File: src/rtl/load_store_unit_if.sv
// Pipeline-side request/response and data-memory bus bundle for load_store_unit.
// master: the LSU view (takes pipeline requests, initiates memory accesses).
// slave:  the environment view (pipeline plus data memory).
interface load_store_unit_if #(
  parameter int ADDR_W = 10
);
  logic              req_valid;
  logic              req_ready;
  logic              mem_read;
  logic              mem_write;
  logic [ADDR_W-1:0] addr;
  logic [2:0]        func3;
  logic [31:0]       wdata;
  logic              resp_valid;
  logic [31:0]       rdata;
  logic              misalign_err;
  logic              m_req;
  logic              m_we;
  logic [ADDR_W-1:0] m_addr;
  logic [3:0]        m_be;
  logic [31:0]       m_wdata;
  logic              m_ack;
  logic [31:0]       m_rdata;

  modport master (
    input  req_valid, mem_read, mem_write, addr, func3, wdata, m_ack, m_rdata,
    output req_ready, resp_valid, rdata, misalign_err, m_req, m_we, m_addr, m_be, m_wdata
  );

  modport slave (
    output req_valid, mem_read, mem_write, addr, func3, wdata, m_ack, m_rdata,
    input  req_ready, resp_valid, rdata, misalign_err, m_req, m_we, m_addr, m_be, m_wdata
  );
endinterface

File: src/rtl/load_store_unit.sv
// MEM-stage load/store unit: RV32 func3 size/sign decoding, byte-lane strobes,
// misaligned accesses split into two word accesses (address wraps mod 2^ADDR_W).
// Optional feature macro MISALIGN_TRAP_EN: misaligned H/HU/W accesses are not
// issued and complete with misalign_err=1 instead of being split.
module load_store_unit #(
  parameter int ADDR_W = 10
) (
  input  logic                    clk,
  input  logic                    rst_n,
  load_store_unit_if.master       bus
);

  typedef enum logic [1:0] {
    IDLE = 2'd0,
    ACC0 = 2'd1,
    ACC1 = 2'd2,
    RESP = 2'd3
  } state_t;

  state_t            state_r, next_s;
  logic              we_r;
  logic [2:0]        func3_r;
  logic [ADDR_W-1:0] addr_r;
  logic [31:0]       wdata_r;
  logic [31:0]       lo_r;

  logic              req_ready_r, resp_valid_r, misalign_err_r;
  logic [31:0]       rdata_r;
  logic              m_req_r, m_we_r;
  logic [ADDR_W-1:0] m_addr_r;
  logic [3:0]        m_be_r;
  logic [31:0]       m_wdata_r;

  logic              req_ready_s, resp_valid_s, misalign_err_s;
  logic [31:0]       rdata_s;
  logic              m_req_s, m_we_s;
  logic [ADDR_W-1:0] m_addr_s;
  logic [3:0]        m_be_s;
  logic [31:0]       m_wdata_s;

  // Byte-lane mask for the access size, before shifting by the byte offset.
  function automatic logic [3:0] size_mask(input logic [2:0] f3);
    case (f3[1:0])
      2'b00:   return 4'b0001;
      2'b01:   return 4'b0011;
      2'b10:   return 4'b1111;
      default: return 4'b0000;
    endcase
  endfunction

  // Unsigned variants only exist for loads; 011/110/111 are never valid.
  function automatic logic is_illegal(input logic [2:0] f3, input logic we);
    case (f3)
      3'b000, 3'b001, 3'b010: return 1'b0;
      3'b100, 3'b101:         return we;
      default:                return 1'b1;
    endcase
  endfunction

  // Sign/zero extension of the offset-aligned load word.
  function automatic logic [31:0] extend_load(input logic [2:0] f3, input logic [31:0] s);
    case (f3)
      3'b000:  return {{24{s[7]}}, s[7:0]};
      3'b100:  return {24'h000000, s[7:0]};
      3'b001:  return {{16{s[15]}}, s[15:0]};
      3'b101:  return {16'h0000, s[15:0]};
      3'b010:  return s;
      default: return 32'h0000_0000;
    endcase
  endfunction

  // While IDLE the incoming request is decoded directly so the first access
  // can be registered on the accepting edge; afterwards the latched copy is used.
  logic              in_idle_s, accept_s;
  logic              src_we_s;
  logic [2:0]        src_func3_s;
  logic [ADDR_W-1:0] src_addr_s;
  logic [31:0]       src_wdata_s;
  logic [7:0]        be8_s;
  logic [63:0]       d64_s;
  logic              split_s, illegal_s, trap_s;
  logic [ADDR_W-1:0] word0_s, word1_s;
  logic [63:0]       load_words_s;
  logic [31:0]       load_s;

  assign in_idle_s   = (state_r == IDLE);
  assign accept_s    = in_idle_s & bus.req_valid & req_ready_r & (bus.mem_read | bus.mem_write);
  assign src_we_s    = in_idle_s ? bus.mem_write : we_r;
  assign src_func3_s = in_idle_s ? bus.func3     : func3_r;
  assign src_addr_s  = in_idle_s ? bus.addr      : addr_r;
  assign src_wdata_s = in_idle_s ? bus.wdata     : wdata_r;

  assign be8_s     = {4'b0000, size_mask(src_func3_s)} << src_addr_s[1:0];
  assign d64_s     = {32'h0000_0000, src_wdata_s} << {src_addr_s[1:0], 3'b000};
  assign split_s   = |be8_s[7:4];
  assign illegal_s = is_illegal(src_func3_s, src_we_s);
  assign word0_s   = {src_addr_s[ADDR_W-1:2], 2'b00};
  assign word1_s   = word0_s + ADDR_W'(4);

`ifdef MISALIGN_TRAP_EN
  assign trap_s = ~illegal_s & (((src_func3_s[1:0] == 2'b01) & src_addr_s[0]) |
                                ((src_func3_s[1:0] == 2'b10) & (src_addr_s[1:0] != 2'b00)));
`else
  assign trap_s = 1'b0;
`endif

  // A non-split load only ever needs bytes of the first word.
  assign load_words_s = (state_r == ACC1) ? {bus.m_rdata, lo_r} : {32'h0000_0000, bus.m_rdata};
  assign load_s       = 32'(load_words_s >> {addr_r[1:0], 3'b000});

  // State register.
  always_ff @(posedge clk) begin
    if (!rst_n) begin
      state_r <= IDLE;
    end else begin
      state_r <= next_s;
    end
  end

  // Next-state logic; m_ack only matters while an access is outstanding.
  always_comb begin
    next_s = state_r;
    case (state_r)
      IDLE:    if (accept_s) next_s = (illegal_s | trap_s) ? RESP : ACC0; else next_s = IDLE;
      ACC0:    if (bus.m_ack) next_s = split_s ? ACC1 : RESP; else next_s = ACC0;
      ACC1:    if (bus.m_ack) next_s = RESP; else next_s = ACC1;
      RESP:    next_s = IDLE;
      default: next_s = IDLE;
    endcase
  end

  // Next values of the registered outputs, derived from the state being entered.
  always_comb begin
    req_ready_s    = (next_s == IDLE);
    resp_valid_s   = (next_s == RESP);
    rdata_s        = 32'h0000_0000;
    misalign_err_s = 1'b0;
    m_req_s        = 1'b0;
    m_we_s         = 1'b0;
    m_addr_s       = '0;
    m_be_s         = 4'b0000;
    m_wdata_s      = 32'h0000_0000;
    case (next_s)
      ACC0: begin
        m_req_s   = 1'b1;
        m_we_s    = src_we_s;
        m_addr_s  = word0_s;
        m_be_s    = be8_s[3:0];
        m_wdata_s = d64_s[31:0];
      end
      ACC1: begin
        m_req_s   = 1'b1;
        m_we_s    = src_we_s;
        m_addr_s  = word1_s;
        m_be_s    = be8_s[7:4];
        m_wdata_s = d64_s[63:32];
      end
      RESP: begin
        if (!in_idle_s && !we_r) begin
          rdata_s = extend_load(func3_r, load_s);
        end else begin
          rdata_s = 32'h0000_0000;
        end
        misalign_err_s = in_idle_s & trap_s;
      end
      default: begin
        m_req_s = 1'b0;
      end
    endcase
  end

  // Output registers.
  always_ff @(posedge clk) begin
    if (!rst_n) begin
      req_ready_r    <= 1'b1;
      resp_valid_r   <= 1'b0;
      rdata_r        <= 32'h0000_0000;
      misalign_err_r <= 1'b0;
      m_req_r        <= 1'b0;
      m_we_r         <= 1'b0;
      m_addr_r       <= '0;
      m_be_r         <= 4'b0000;
      m_wdata_r      <= 32'h0000_0000;
    end else begin
      req_ready_r    <= req_ready_s;
      resp_valid_r   <= resp_valid_s;
      rdata_r        <= rdata_s;
      misalign_err_r <= misalign_err_s;
      m_req_r        <= m_req_s;
      m_we_r         <= m_we_s;
      m_addr_r       <= m_addr_s;
      m_be_r         <= m_be_s;
      m_wdata_r      <= m_wdata_s;
    end
  end

  // Request capture on accept, and low-word capture on the first load ack.
  always_ff @(posedge clk) begin
    if (!rst_n) begin
      we_r    <= 1'b0;
      func3_r <= 3'b000;
      addr_r  <= '0;
      wdata_r <= 32'h0000_0000;
      lo_r    <= 32'h0000_0000;
    end else begin
      if (accept_s) begin
        we_r    <= bus.mem_write;
        func3_r <= bus.func3;
        addr_r  <= bus.addr;
        wdata_r <= bus.wdata;
      end else begin
        we_r    <= we_r;
        func3_r <= func3_r;
        addr_r  <= addr_r;
        wdata_r <= wdata_r;
      end
      lo_r <= ((state_r == ACC0) && bus.m_ack) ? bus.m_rdata : lo_r;
    end
  end

  assign bus.req_ready    = req_ready_r;
  assign bus.resp_valid   = resp_valid_r;
  assign bus.rdata        = rdata_r;
  assign bus.misalign_err = misalign_err_r;
  assign bus.m_req        = m_req_r;
  assign bus.m_we         = m_we_r;
  assign bus.m_addr       = m_addr_r;
  assign bus.m_be         = m_be_r;
  assign bus.m_wdata      = m_wdata_r;

endmodule

File: src/flat_wrapper.sv
// flat-port wrapper written by rule: the top's interface ports become plain ports
module load_store_unit_flat 
#(
  parameter int ADDR_W = 10
)
  (clk, rst_n, bus_req_valid, bus_mem_read, bus_mem_write, bus_addr, bus_func3, bus_wdata, bus_m_ack, bus_m_rdata, bus_req_ready, bus_resp_valid, bus_rdata, bus_misalign_err, bus_m_req, bus_m_we, bus_m_addr, bus_m_be, bus_m_wdata);
  load_store_unit_if #(.ADDR_W(ADDR_W)) bus_i ();
  input  logic clk;
  input  logic rst_n;
  input wire logic [$bits(bus_i.req_valid)-1:0] bus_req_valid;
  input wire logic [$bits(bus_i.mem_read)-1:0] bus_mem_read;
  input wire logic [$bits(bus_i.mem_write)-1:0] bus_mem_write;
  input wire logic [$bits(bus_i.addr)-1:0] bus_addr;
  input wire logic [$bits(bus_i.func3)-1:0] bus_func3;
  input wire logic [$bits(bus_i.wdata)-1:0] bus_wdata;
  input wire logic [$bits(bus_i.m_ack)-1:0] bus_m_ack;
  input wire logic [$bits(bus_i.m_rdata)-1:0] bus_m_rdata;
  output wire logic [$bits(bus_i.req_ready)-1:0] bus_req_ready;
  output wire logic [$bits(bus_i.resp_valid)-1:0] bus_resp_valid;
  output wire logic [$bits(bus_i.rdata)-1:0] bus_rdata;
  output wire logic [$bits(bus_i.misalign_err)-1:0] bus_misalign_err;
  output wire logic [$bits(bus_i.m_req)-1:0] bus_m_req;
  output wire logic [$bits(bus_i.m_we)-1:0] bus_m_we;
  output wire logic [$bits(bus_i.m_addr)-1:0] bus_m_addr;
  output wire logic [$bits(bus_i.m_be)-1:0] bus_m_be;
  output wire logic [$bits(bus_i.m_wdata)-1:0] bus_m_wdata;
  assign bus_i.req_valid = bus_req_valid;
  assign bus_i.mem_read = bus_mem_read;
  assign bus_i.mem_write = bus_mem_write;
  assign bus_i.addr = bus_addr;
  assign bus_i.func3 = bus_func3;
  assign bus_i.wdata = bus_wdata;
  assign bus_i.m_ack = bus_m_ack;
  assign bus_i.m_rdata = bus_m_rdata;
  assign bus_req_ready = bus_i.req_ready;
  assign bus_resp_valid = bus_i.resp_valid;
  assign bus_rdata = bus_i.rdata;
  assign bus_misalign_err = bus_i.misalign_err;
  assign bus_m_req = bus_i.m_req;
  assign bus_m_we = bus_i.m_we;
  assign bus_m_addr = bus_i.m_addr;
  assign bus_m_be = bus_i.m_be;
  assign bus_m_wdata = bus_i.m_wdata;
  load_store_unit #(.ADDR_W(ADDR_W)) u_core (.clk(clk), .rst_n(rst_n), .bus(bus_i));
endmodule
File: config.mk
export PLATFORM = asap7
export DESIGN_NAME = load_store_unit_flat
export DESIGN_NICKNAME = d
export VERILOG_FILES = /design/src/rtl/load_store_unit_if.sv /design/src/rtl/load_store_unit.sv /design/src/flat_wrapper.sv
export SDC_FILE = /design/constraint.sdc
export NUM_CORES = 1
export LEC_CHECK = 0
export ABC_CLOCK_PERIOD_IN_PS = 500
export BUFFER_PORTS_ARGS = -buffer_cell BUFx2_ASAP7_75t_R
export CORE_MARGIN = 1.2
export CORE_UTILIZATION = 60
export CORNER = BC
export CTS_BUF_LIST = BUFx2_ASAP7_75t_R
export CTS_CLUSTER_DIAMETER = 25
export DETAILED_ROUTE_END_ITERATION = 7
export PLACE_DENSITY = 0.85
export SYNTH_ARGS = -nofsm -noshare
export SYNTH_HDL_FRONTEND = slang
export SYNTH_SLANG_ARGS = --single-unit
export TNS_END_PERCENT = 100
File: constraint.sdc
# times in ps, capacitances in fF
create_clock -name clk -period 500 [get_ports clk]
set_input_delay 50 -clock clk [delete_from_list [all_inputs] [get_ports clk]]
set_output_delay 50 -clock clk [all_outputs]
set_load 10 [all_outputs]
==> results_dict.tcl, run 1 <==
set metrics [dict create \
    finalHoldViolations 0 \
    tns_ps 0 \
    crit_end "u_core.bus.m_be[1]" \
    diodes 0 \
    cts_made_buffers 17 \
    rsz0062_at_grt "false" \
    dieWidth_um 17.4 \
    path_max_fanout 36 \
    mostFrequentLayoutCells "BUFx2, DFFHQNx1, OA211x2, NAND2x1, OA21x2" \
    place_congestion 0.604 \
    cts_max_level 4 \
    hpwl_um 2080 \
    clock_path_buffers 2 \
    initial_core_util_pct 62.1 \
    gr-total-overflow 0 \
    wl_um 2870 \
    critical_path.startpoint_type "flop" \
    drc_errors 0 \
    period_share_pct 81.2 \
    clock_skew_ps 6.29 \
    drt_iter0_drc 356 \
    yosysWarningCount 1 \
    ys_types 35 \
    yosys_register_bits 160 \
    final.min_clock_period_ps 406 \
    slew_viol_final 0 \
    final-seq-area_sq_um 46.7 \
    slew_headroom_pct 35.4 \
    synth.cell_area_sq_um 135 \
    cp-startpoint "u_core.state_r[1]" \
    drtPass1Iterations 4 \
    tightest_slew_ps 207 \
    max_freq_mhz 2460 \
    rrSetupSlack_ps 94 \
    power.density_nw_per_um2 19000 \
    syn_inst 1121 \
    global_route.usage.m3_pct 19.0 \
    grt_pass1_wl_um 4480 \
    m4_usage_pct 3.49 \
    crit_required_ps 552 \
    syn_avg_cell_area_sq_um 0.120 \
    cp.arrival_ps 458 \
    setup_viol 0 \
    fill_cells 1160 \
    cts.sinks 160 \
    hold_path_class "primary input to flop" \
    path_class "flop to flop" \
    ioPinCount 166 \
    cts_root_buf "BUFx2" \
    holdWs_ps 4.69 \
    areaGrowthSynthToFinish_pct 9.87 \
    multiInputGateArea_sq_um 75.5 \
    crit_path_end_kind "flop" \
    busiest_layer "M2" \
    cts_tree "done" \
    ys_seq_area_share_pct 34.6 \
    fp-row-count 54 \
    final_nets 1316 \
    ir_worst_vdd_v 0.00662 \
    post_cts_resized 0 \
    fp.dieArea_sq_um 303 \
    p_leak_nw 98.0 \
    final_common_cell "BUFx2" \
    wl_per_cell_um 2.12 \
    layout-drive-gt1-share_pct 49.4 \
    r2r-start "u_core.state_r[1]" \
    reg2reg_depth 7 \
    use_m2_pct 29.9 \
    portBuffers 162 \
    chipHeight_um 17.4 \
    coreArea_sq_um 217 \
    clk_latency_ps 64 \
    grt_use_total_pct 11.3 \
    ant_nets 0 \
    via_count 10200 \
    r2r-end "u_core.bus.m_be[1]" \
    outcome "finished clean" \
    grt_pass1_vias 8846 \
    vias_per_cell 7.56 \
    drv_cap 0 \
    cts.clk_slew.worst_paths_ps 34 \
    grt_max_degree 81 \
]
registers in the layout, summed over array words and instances (netlist names):
name                   count
u_core.bus.m_addr          8
u_core.we_r                1
u_core.addr_r             10
u_core.bus.m_req           1
u_core.lo_r               32
u_core.bus.m_be            4
u_core.bus.m_wdata        32
u_core.wdata_r            32
u_core.bus.req_ready       1
u_core.state_r             2
u_core.bus.rdata          32
u_core.func3_r             3
u_core.bus.m_we            1
u_core.bus.resp_valid      1
critical path: stages (launching register included):
cell and delay [ps]:
DFFHQNx1 71, NAND2x2 29, OR4x2 65, OA211x2 48, OA31x2 28, NOR2x2 34
OA21x2 70, AND4x1 35
cells by family after synthesis:
logic type | share of synthesized area (%)
AO/OA/AOI/OAI | 29.8
XOR/XNOR | 0.832
buffers and inverters | 9.48
flip-flops | 34.6
other | 0.0324
AND/OR/NAND/NOR | 25.3
how the worst min path moves through the flow:
| stage | start | end | slack (ps) | depth (start not counted) |
|---|---|---|---|---|
| CTS | bus_m_rdata[30] | u_core.lo_r[30] | 1 | 2 |
| finish | rst_n | u_core.state_r[1] | 5 | 2 |
| global route | bus_wdata[26] | u_core.wdata_r[26] | 0.1 | 2 |
| global placement | u_core.bus.req_ready | u_core.we_r | 50 | 2 |
| floorplan | u_core.bus.req_ready | u_core.we_r | 46 | 2 |
| detailed placement | u_core.bus.req_ready | u_core.we_r | 50 | 2 |
routing by layer:
metal / share of wire, % / routed length [um]
M5: 4.1 / 119
M3: 42 / 1210
M2: 40 / 1150
M7: 0 / 0
M6: 0 / 0
M4: 14 / 392
cell usage after synthesis:
master,n,area share [%]
OA21x2,115,8.7
AO21x1,71,4.6
BUFx3,10,0.65
BUFx4f,3,0.26
AND5x2,1,0.22
XNOR2x2,1,0.12
XOR2x2,6,0.71
BUFx2,77,4.2
INVx3,1,0.054
NAND3x1,1,0.12
NAND2x2,1,0.11
AND3x1,51,3.3
AO32x1,11,0.95
AND4x1,5,0.38
AOI21x1,10,0.86
INVx1,108,3.5
DFFHQNx1,160,35
AO21x2,2,0.15
OA211x2,139,12
OA31x2,2,0.32
OR3x1,29,1.9
OA33x2,1,0.11
BUFx6f,8,0.86
OR2x2,13,0.84
NOR2x2,1,0.11
AND4x2,1,0.086
NOR2x1,17,1.1
TIELOx1,1,0.032
OAI21x1,1,0.086
AO22x1,21,2.0
NAND2x1,135,8.7
OR5x1,2,0.17
OR4x1,7,0.53
AND2x4,14,1.5
AND2x2,95,6.2
layout make-up:
type	instances	share of cell area, %
multi-input combinational	753	50.9
sequential	160	31.5
timing repair buffer	189	9.48
inverter	109	3.23
tap	108	2.12
clock inverter	15	1.87
clock buffer	17	0.836
tie	3	0.0885
where the power goes:
part	total, W	switching, W	internal (W)
Combinational	0.00178	0.000949	0.000830
Sequential	0.000757	0.0000772	0.000680
Clock	0.000279	0.000206	0.0000738
Total	0.00282	0.00123	0.00158
stage by stage:
step	util (%)	power [W]	cells	area, sq um	worst slack [ps]
floorplan	-	0.00239	1123	135	246
global placement	65.7	0.00252	1304	143	107
detailed placement	65.9	0.00253	1306	143	102
CTS	67.7	0.00280	1338	147	97.0
global route	68.3	0.00291	1354	148	80.6
finish	68.3	0.00282	1354	148	94.0
repair_timing:
action	CTS	global route
setup buffers	0	0
hold endpoints to repair	0	16
hold buffers	0	16
Note: power is estimated with default switching activity, not from simulation.
==> run 2: changes to the inputs <==
--- a/config.mk
+++ b/config.mk
@@ -5,15 +5,15 @@
 export SDC_FILE = /design/constraint.sdc
 export NUM_CORES = 1
 export LEC_CHECK = 0
-export ABC_CLOCK_PERIOD_IN_PS = 500
+export ABC_CLOCK_PERIOD_IN_PS = 360
 export BUFFER_PORTS_ARGS = -buffer_cell BUFx2_ASAP7_75t_R
 export CORE_MARGIN = 1.2
-export CORE_UTILIZATION = 60
+export CORE_UTILIZATION = 53
 export CORNER = BC
 export CTS_BUF_LIST = BUFx2_ASAP7_75t_R
 export CTS_CLUSTER_DIAMETER = 25
 export DETAILED_ROUTE_END_ITERATION = 7
-export PLACE_DENSITY = 0.85
+export PLACE_DENSITY = 0.8
 export SYNTH_ARGS = -nofsm -noshare
 export SYNTH_HDL_FRONTEND = slang
 export SYNTH_SLANG_ARGS = --single-unit
==> constraint.sdc (replaced) <==
# times in ps, capacitances in fF
create_clock -name clk -period 360 [get_ports clk]
set_input_delay 36 -clock clk [delete_from_list [all_inputs] [get_ports clk]]
set_output_delay 36 -clock clk [all_outputs]
set_load 10 [all_outputs]
==> results_dict.tcl, run 2 (synthesized netlist as in run 1, its figures left out) <==
set metrics [dict create \
    final.min_clock_period_ps 310 \
    crit_required_ps 413 \
    cts.sinks 160 \
    busiest_layer "M2" \
    wl_um 2940 \
    r2r-start "u_core.state_r[0]" \
    cts_setup_buffers 0 \
    path_max_fanout 32 \
    hold_path_class "primary input to flop" \
    max_freq_mhz 3220 \
    final_common_cell "BUFx2" \
    drv_cap 0 \
    clk_latency_ps 63 \
    chipHeight_um 18.4 \
    slew_headroom_pct 38.4 \
    slew_viol_final 0 \
    tightest_slew_ps 197 \
    ioPinCount 166 \
    crit_end "u_core.bus.rdata[0]" \
    slowest_stage "DFFHQNx1" \
    areaGrowthSynthToFinish_pct 14.8 \
    power.density_nw_per_um2 25300 \
    whs_path_depth 3 \
    fp-row-count 58 \
    hpwl_um 2090 \
    cts.clk_slew.worst_paths_ps 35 \
    cp-startpoint "u_core.state_r[0]" \
    period_share_pct 86.2 \
    r2r-end "u_core.bus.rdata[0]" \
    crit_path_end_kind "flop" \
    setup_viol 0 \
    drc_errors 0 \
    m4WireLength_um 316 \
    stdcell_area_sq_um 155 \
    drtPass1Iterations 4 \
    ir_worst_vdd_v 0.00948 \
    cts_made_buffers 17 \
    ant_nets 0 \
    initial_core_util_pct 54.3 \
    cts_tree "done" \
    vias_per_cell 7.22 \
    tns_ps 0 \
    ctsHoldBuffers 79 \
    drt_iter0_drc 231 \
    post_cts_resized 0 \
    wl_per_cell_um 2.02 \
    wl_m2_um 1190 \
    via_count 10500 \
    holdWs_ps 3.01 \
    wl_m3_um 1310 \
    layout-drive-gt1-share_pct 53.0 \
    coreArea_sq_um 249 \
    place_congestion 0.595 \
    rrSetupSlack_ps 50 \
    grt_pass1_vias 9377 \
    global_route.usage.m3_pct 18.5 \
    portBuffers 162 \
    rsz0062_at_grt "false" \
    diodes 0 \
    max_stage_delay_ps 62 \
    clock_skew_ps 5.23 \
    dieWidth_um 18.4 \
    grt_pass1_wl_um 4600 \
    outcome "finished clean" \
    p_leak_nw 102 \
    placed_area_sq_um 144 \
    reg2reg_depth 8 \
    m4_usage_pct 2.92 \
    critical_path.startpoint_type "flop" \
    mostFrequentLayoutCells "BUFx2, DFFHQNx1, OA211x2, NAND2x1, OA21x2" \
    crit_chain "NAND2x2 > BUFx6f > AND2x2 > OA21x2 > OAI21x1 > AND2x2 > AND5x2 > OA211x2" \
    cp.arrival_ps 364 \
    fp.dieArea_sq_um 337 \
    use_m2_pct 25.6 \
    path_class "flop to flop" \
    clock_path_buffers 2 \
    final_nets 1410 \
    cts_max_level 4 \
    fill_cells 1357 \
    grt_use_total_pct 10.2 \
    cp_common_cell "AND2x2" \
    cts_root_buf "BUFx2" \
    gr-total-overflow 0 \
    grt_max_degree 69 \
    finalHoldViolations 0 \
]
[run 2: cell count changes in the layout (fill, tap and decap cells not counted), moves of 2 or more]
| cell | before | now |
|---|---|---|
| CKINVDCx5p33 | 4 | 2 |
| INVx4 | 0 | 5 |
| INVx3 | 4 | 2 |
| BUFx3 | 9 | 20 |
| INVx5 | 3 | 0 |
| BUFx2 | 195 | 280 |
[run 2: routing by layer]
| layer | vias to the layer above | share of wire [%] |
|---|---|---|
| M7 | - | 0 |
| M5 | 0 | 3.9 |
| M1 | 4251 | - |
| M4 | 118 | 11 |
| M2 | 5457 | 41 |
| M6 | 0 | 0 |
| M3 | 689 | 45 |
[run 2: how the worst min path moves through the flow]
| stage | end | slack [ps] | startpoint |
|---|---|---|---|
| after global routing | u_core.wdata_r[3] | 0.1 | bus_wdata[3] |
| after floorplan | u_core.we_r | 46 | u_core.bus.req_ready |
| final | u_core.wdata_r[3] | 3 | bus_wdata[3] |
| after CTS | u_core.wdata_r[29] | 2 | bus_wdata[29] |
| after detailed placement | u_core.we_r | 51 | u_core.bus.req_ready |
| after global placement | u_core.we_r | 52 | u_core.bus.req_ready |
[run 2: final cells by class]
cell class                      instances  area (sq um)  share of cell area (%)
Clock buffer                           18          1.31                   0.847
Sequential cell                       160          46.7                    30.1
Inverter                              109          4.80                    3.10
Tap cell                              116          3.38                    2.18
Tie cell                                3         0.131                  0.0847
Clock inverter                         14          2.14                    1.38
Timing Repair Buffer                  283          21.0                    13.6
Multi-Input combinational cell        753          75.5                    48.7
[run 2: worst max-delay path: cells and delay by family (launching register included)]
kind	cells	cell delay (ps)
AOI/OAI and AO/OA	3	62
buffers and inverters	1	30
DFF	1	62
and+or+nand+nor	4	131
[run 2: per-stage QoR]
| step | total power (W) | setup slack [ps] | cells | utilization [%] |
|---|---|---|---|---|
| 2_1_floorplan | 0.00332 | 106 | 1123 | - |
| 3_3_place_gp | 0.00351 | 52.5 | 1324 | 58.0 |
| 3_5_place_dp | 0.00352 | 48.3 | 1324 | 58.0 |
| 4_1_cts | 0.00389 | 50.4 | 1435 | 61.7 |
| 5_1_grt | 0.00404 | 40.6 | 1456 | 62.3 |
| 6_report | 0.00392 | 49.7 | 1456 | 62.3 |
[run 2: report_power, final]
part	switching, W	internal [W]
logic	0.00133	0.00117
registers	0.000101	0.000944
clock network	0.000271	0.0000977
total	0.00170	0.00221
==> run 3: changes to the inputs <==
--- a/config.mk
+++ b/config.mk
@@ -5,14 +5,16 @@
 export SDC_FILE = /design/constraint.sdc
 export NUM_CORES = 1
 export LEC_CHECK = 0
+export ABC_AREA = 1
 export ABC_CLOCK_PERIOD_IN_PS = 360
 export BUFFER_PORTS_ARGS = -buffer_cell BUFx2_ASAP7_75t_R
 export CORE_MARGIN = 1.2
-export CORE_UTILIZATION = 53
+export CORE_UTILIZATION = 54
 export CORNER = BC
-export CTS_BUF_LIST = BUFx2_ASAP7_75t_R
+export CTS_BUF_LIST = BUFx8_ASAP7_75t_R
 export CTS_CLUSTER_DIAMETER = 25
 export DETAILED_ROUTE_END_ITERATION = 7
+export GPL_TIMING_DRIVEN = 0
 export PLACE_DENSITY = 0.8
 export SYNTH_ARGS = -nofsm -noshare
 export SYNTH_HDL_FRONTEND = slang
==> results_dict.tcl, run 3 <==
set metrics [dict create \
    dieWidth_um 18.8 \
    period_share_pct 88.0 \
    cts_made_buffers 17 \
    place_congestion 0.611 \
    hold_path_class "primary input to flop" \
    cts_setup_buffers 0 \
    r2r-start "u_core.state_r[1]" \
    gr-total-overflow 0 \
    initial_core_util_pct 54.7 \
    drc_errors 0 \
    path_class "flop to flop" \
    yosysTopAreaCell "DFFHQNx1" \
    setup_viol 0 \
    grt_pass1_wl_um 4970 \
    crit_required_ps 402 \
    ir_worst_vdd_v 0.0106 \
    critical_path.startpoint_type "flop" \
    fp-row-count 60 \
    netlist.area_leader.share_pct 32.3 \
    clock_path_buffers 2 \
    whs_path_depth 2 \
    hold_start "bus_m_rdata[27]" \
    cp_common_cell "NOR2x1" \
    grt_pass1_vias 9745 \
    rsz0062_at_grt "false" \
    r2r-end "u_core.bus.m_wdata[19]" \
    tns_ps 0 \
    power.density_nw_per_um2 22000 \
    ys_types 27 \
    holdPathEnd "u_core.lo_r[27]" \
    wl_per_cell_um 2.09 \
    via_count 10800 \
    ant_nets 0 \
    synth_common_cells "NOR2x1, AO21x1, DFFHQNx1" \
    stdcell_area_sq_um 164 \
    clock_skew_ps 4.76 \
    synth.cell_area_sq_um 144 \
    slew_viol_final 0 \
    chipHeight_um 18.8 \
    final.min_clock_period_ps 317 \
    max_stage_delay_ps 45 \
    cts.sinks 160 \
    syn_avg_cell_area_sq_um 0.118 \
    ctsHoldBuffers 1 \
    cts_max_level 4 \
    syn_inst 1228 \
    finalHoldViolations 0 \
    tightest_slew_ps 73.1 \
    drv_cap 0 \
    fp.dieArea_sq_um 352 \
    synthArstFlopShare_pct 0 \
    cts_root_buf "BUFx8" \
    yosysWarningCount 1 \
    synth.area.top_cells "DFFHQNx1, NOR2x1, AO21x1, NAND2x1, OA211x2" \
    rrSetupSlack_ps 43 \
    p_leak_nw 98.4 \
    slowest_stage "DFFHQNx1" \
    final_common_cell "BUFx2" \
    clk_latency_ps 50 \
    wl_um 3230 \
    max_freq_mhz 3160 \
    cts.clk_slew.worst_paths_ps 17 \
    synth_ff_type "DFFHQNx1" \
    grt_max_degree 17 \
    yosysMostFrequentCell "NOR2x1" \
    fill_cells 1418 \
    crit_chain "BUFx3 > INVx1 > NAND2x2 > INVx1 > NOR2x1 > OAI21x1 > INVx2 > OAI21x1 > BUFx3 > BUFx2 > NOR2x1 > NOR2x1 > NOR2x2" \
    outcome "finished clean" \
    mostFrequentLayoutCells "BUFx2, NOR2x1, AO21x1, DFFHQNx1, NAND2x1" \
    ys_seq_area_share_pct 32.3 \
    reg2reg_depth 13 \
    drtPass1Iterations 6 \
    coreArea_sq_um 264 \
    layout-drive-gt1-share_pct 34.3 \
    yosys_register_bits 160 \
    grt_use_total_pct 11.1 \
    cp.arrival_ps 359 \
    hpwl_um 2660 \
    diodes 0 \
    slew_headroom_pct 77.1 \
    drt_iter0_drc 251 \
    path_max_fanout 10 \
    placed_area_sq_um 160 \
    final_nets 1494 \
    crit_path_end_kind "flop" \
    cts_tree "done" \
    ioPinCount 166 \
    portBuffers 161 \
    post_cts_resized 0 \
    p_total_w 0.00362 \
    vias_per_cell 6.97 \
    areaGrowthSynthToFinish_pct 13.9 \
]
## run 3: cell type report
class                   instances  area (sq um)  area share, %
inverters                     122          5.37           3.26
clock inverters                14          1.52          0.922
tie cells                       3         0.131         0.0798
clock buffers                  18          3.15           1.92
repair buffers                162          11.8           7.18
multi-input cells             849          84.9           51.7
plain buffers                  96          7.38           4.49
flip-flops and latches        160          46.7           28.4
well taps                     120          3.50           2.13
## run 3: worst max-delay path by stage
stage | startpoint | to
6_report | u_core.state_r[1] | u_core.bus.m_wdata[19]
5_1_grt | u_core.state_r[1] | u_core.bus.m_wdata[19]
4_1_cts | u_core.state_r[1] | u_core.bus.m_wdata[19]
3_5_place_dp | u_core.state_r[1] | u_core.bus.m_wdata[21]
3_3_place_gp | u_core.state_r[1] | u_core.bus.m_wdata[20]
2_1_floorplan | u_core.state_r[1] | u_core.bus.rdata[21]
## run 3: critical path, delay by kind of cell (launching register included)
kind	cells	cell delay (ps)
flip-flops	1	45
AO/OA/AOI/OAI	2	40
AND/OR/NAND/NOR	5	77
buffers and inverters	6	140
## run 3: power by group
group | leakage [nW] | switching [W] | total, W | internal, W
combinational | 68.7 | 0.00135 | 0.00215 | 0.000790
clock | 3.51 | 0.000271 | 0.000517 | 0.000247
sequential | 26.2 | 0.0000764 | 0.000960 | 0.000884
## run 3: routing by layer
layer  track usage [%]  vias up  wire [um]
M4                3.13      134        376
M7                   0        -          0
M3                21.8      729       1520
M1                   -     4361          -
M6                   0        0          0
M5                3.41        2        138
M2                25.9     5537       1200
## run 3: metrics by stage
step	setup WS, ps	utilization [%]	std cells	hold slack, ps
floorplan	70.6	-	1230	37.5
global placement	44.9	60.5	1511	46.9
detailed placement	38.5	60.5	1511	47.4
CTS	39.9	62.2	1544	4.58
global route	27.6	62.2	1544	4.82
finish	43.3	62.2	1544	5.42
## run 3: cell families after synthesis
| logic type | count (synthesis) | share of synthesized area, % |
|---|---|---|
| other | 1 | 0.0303 |
| AOI/OAI and AO/OA | 356 | 25.6 |
| DFF | 160 | 32.3 |
| xor gates and xnor gates | 4 | 0.444 |
| buffers and inverters | 218 | 8.83 |
| and+or+nand+nor | 489 | 32.8 |
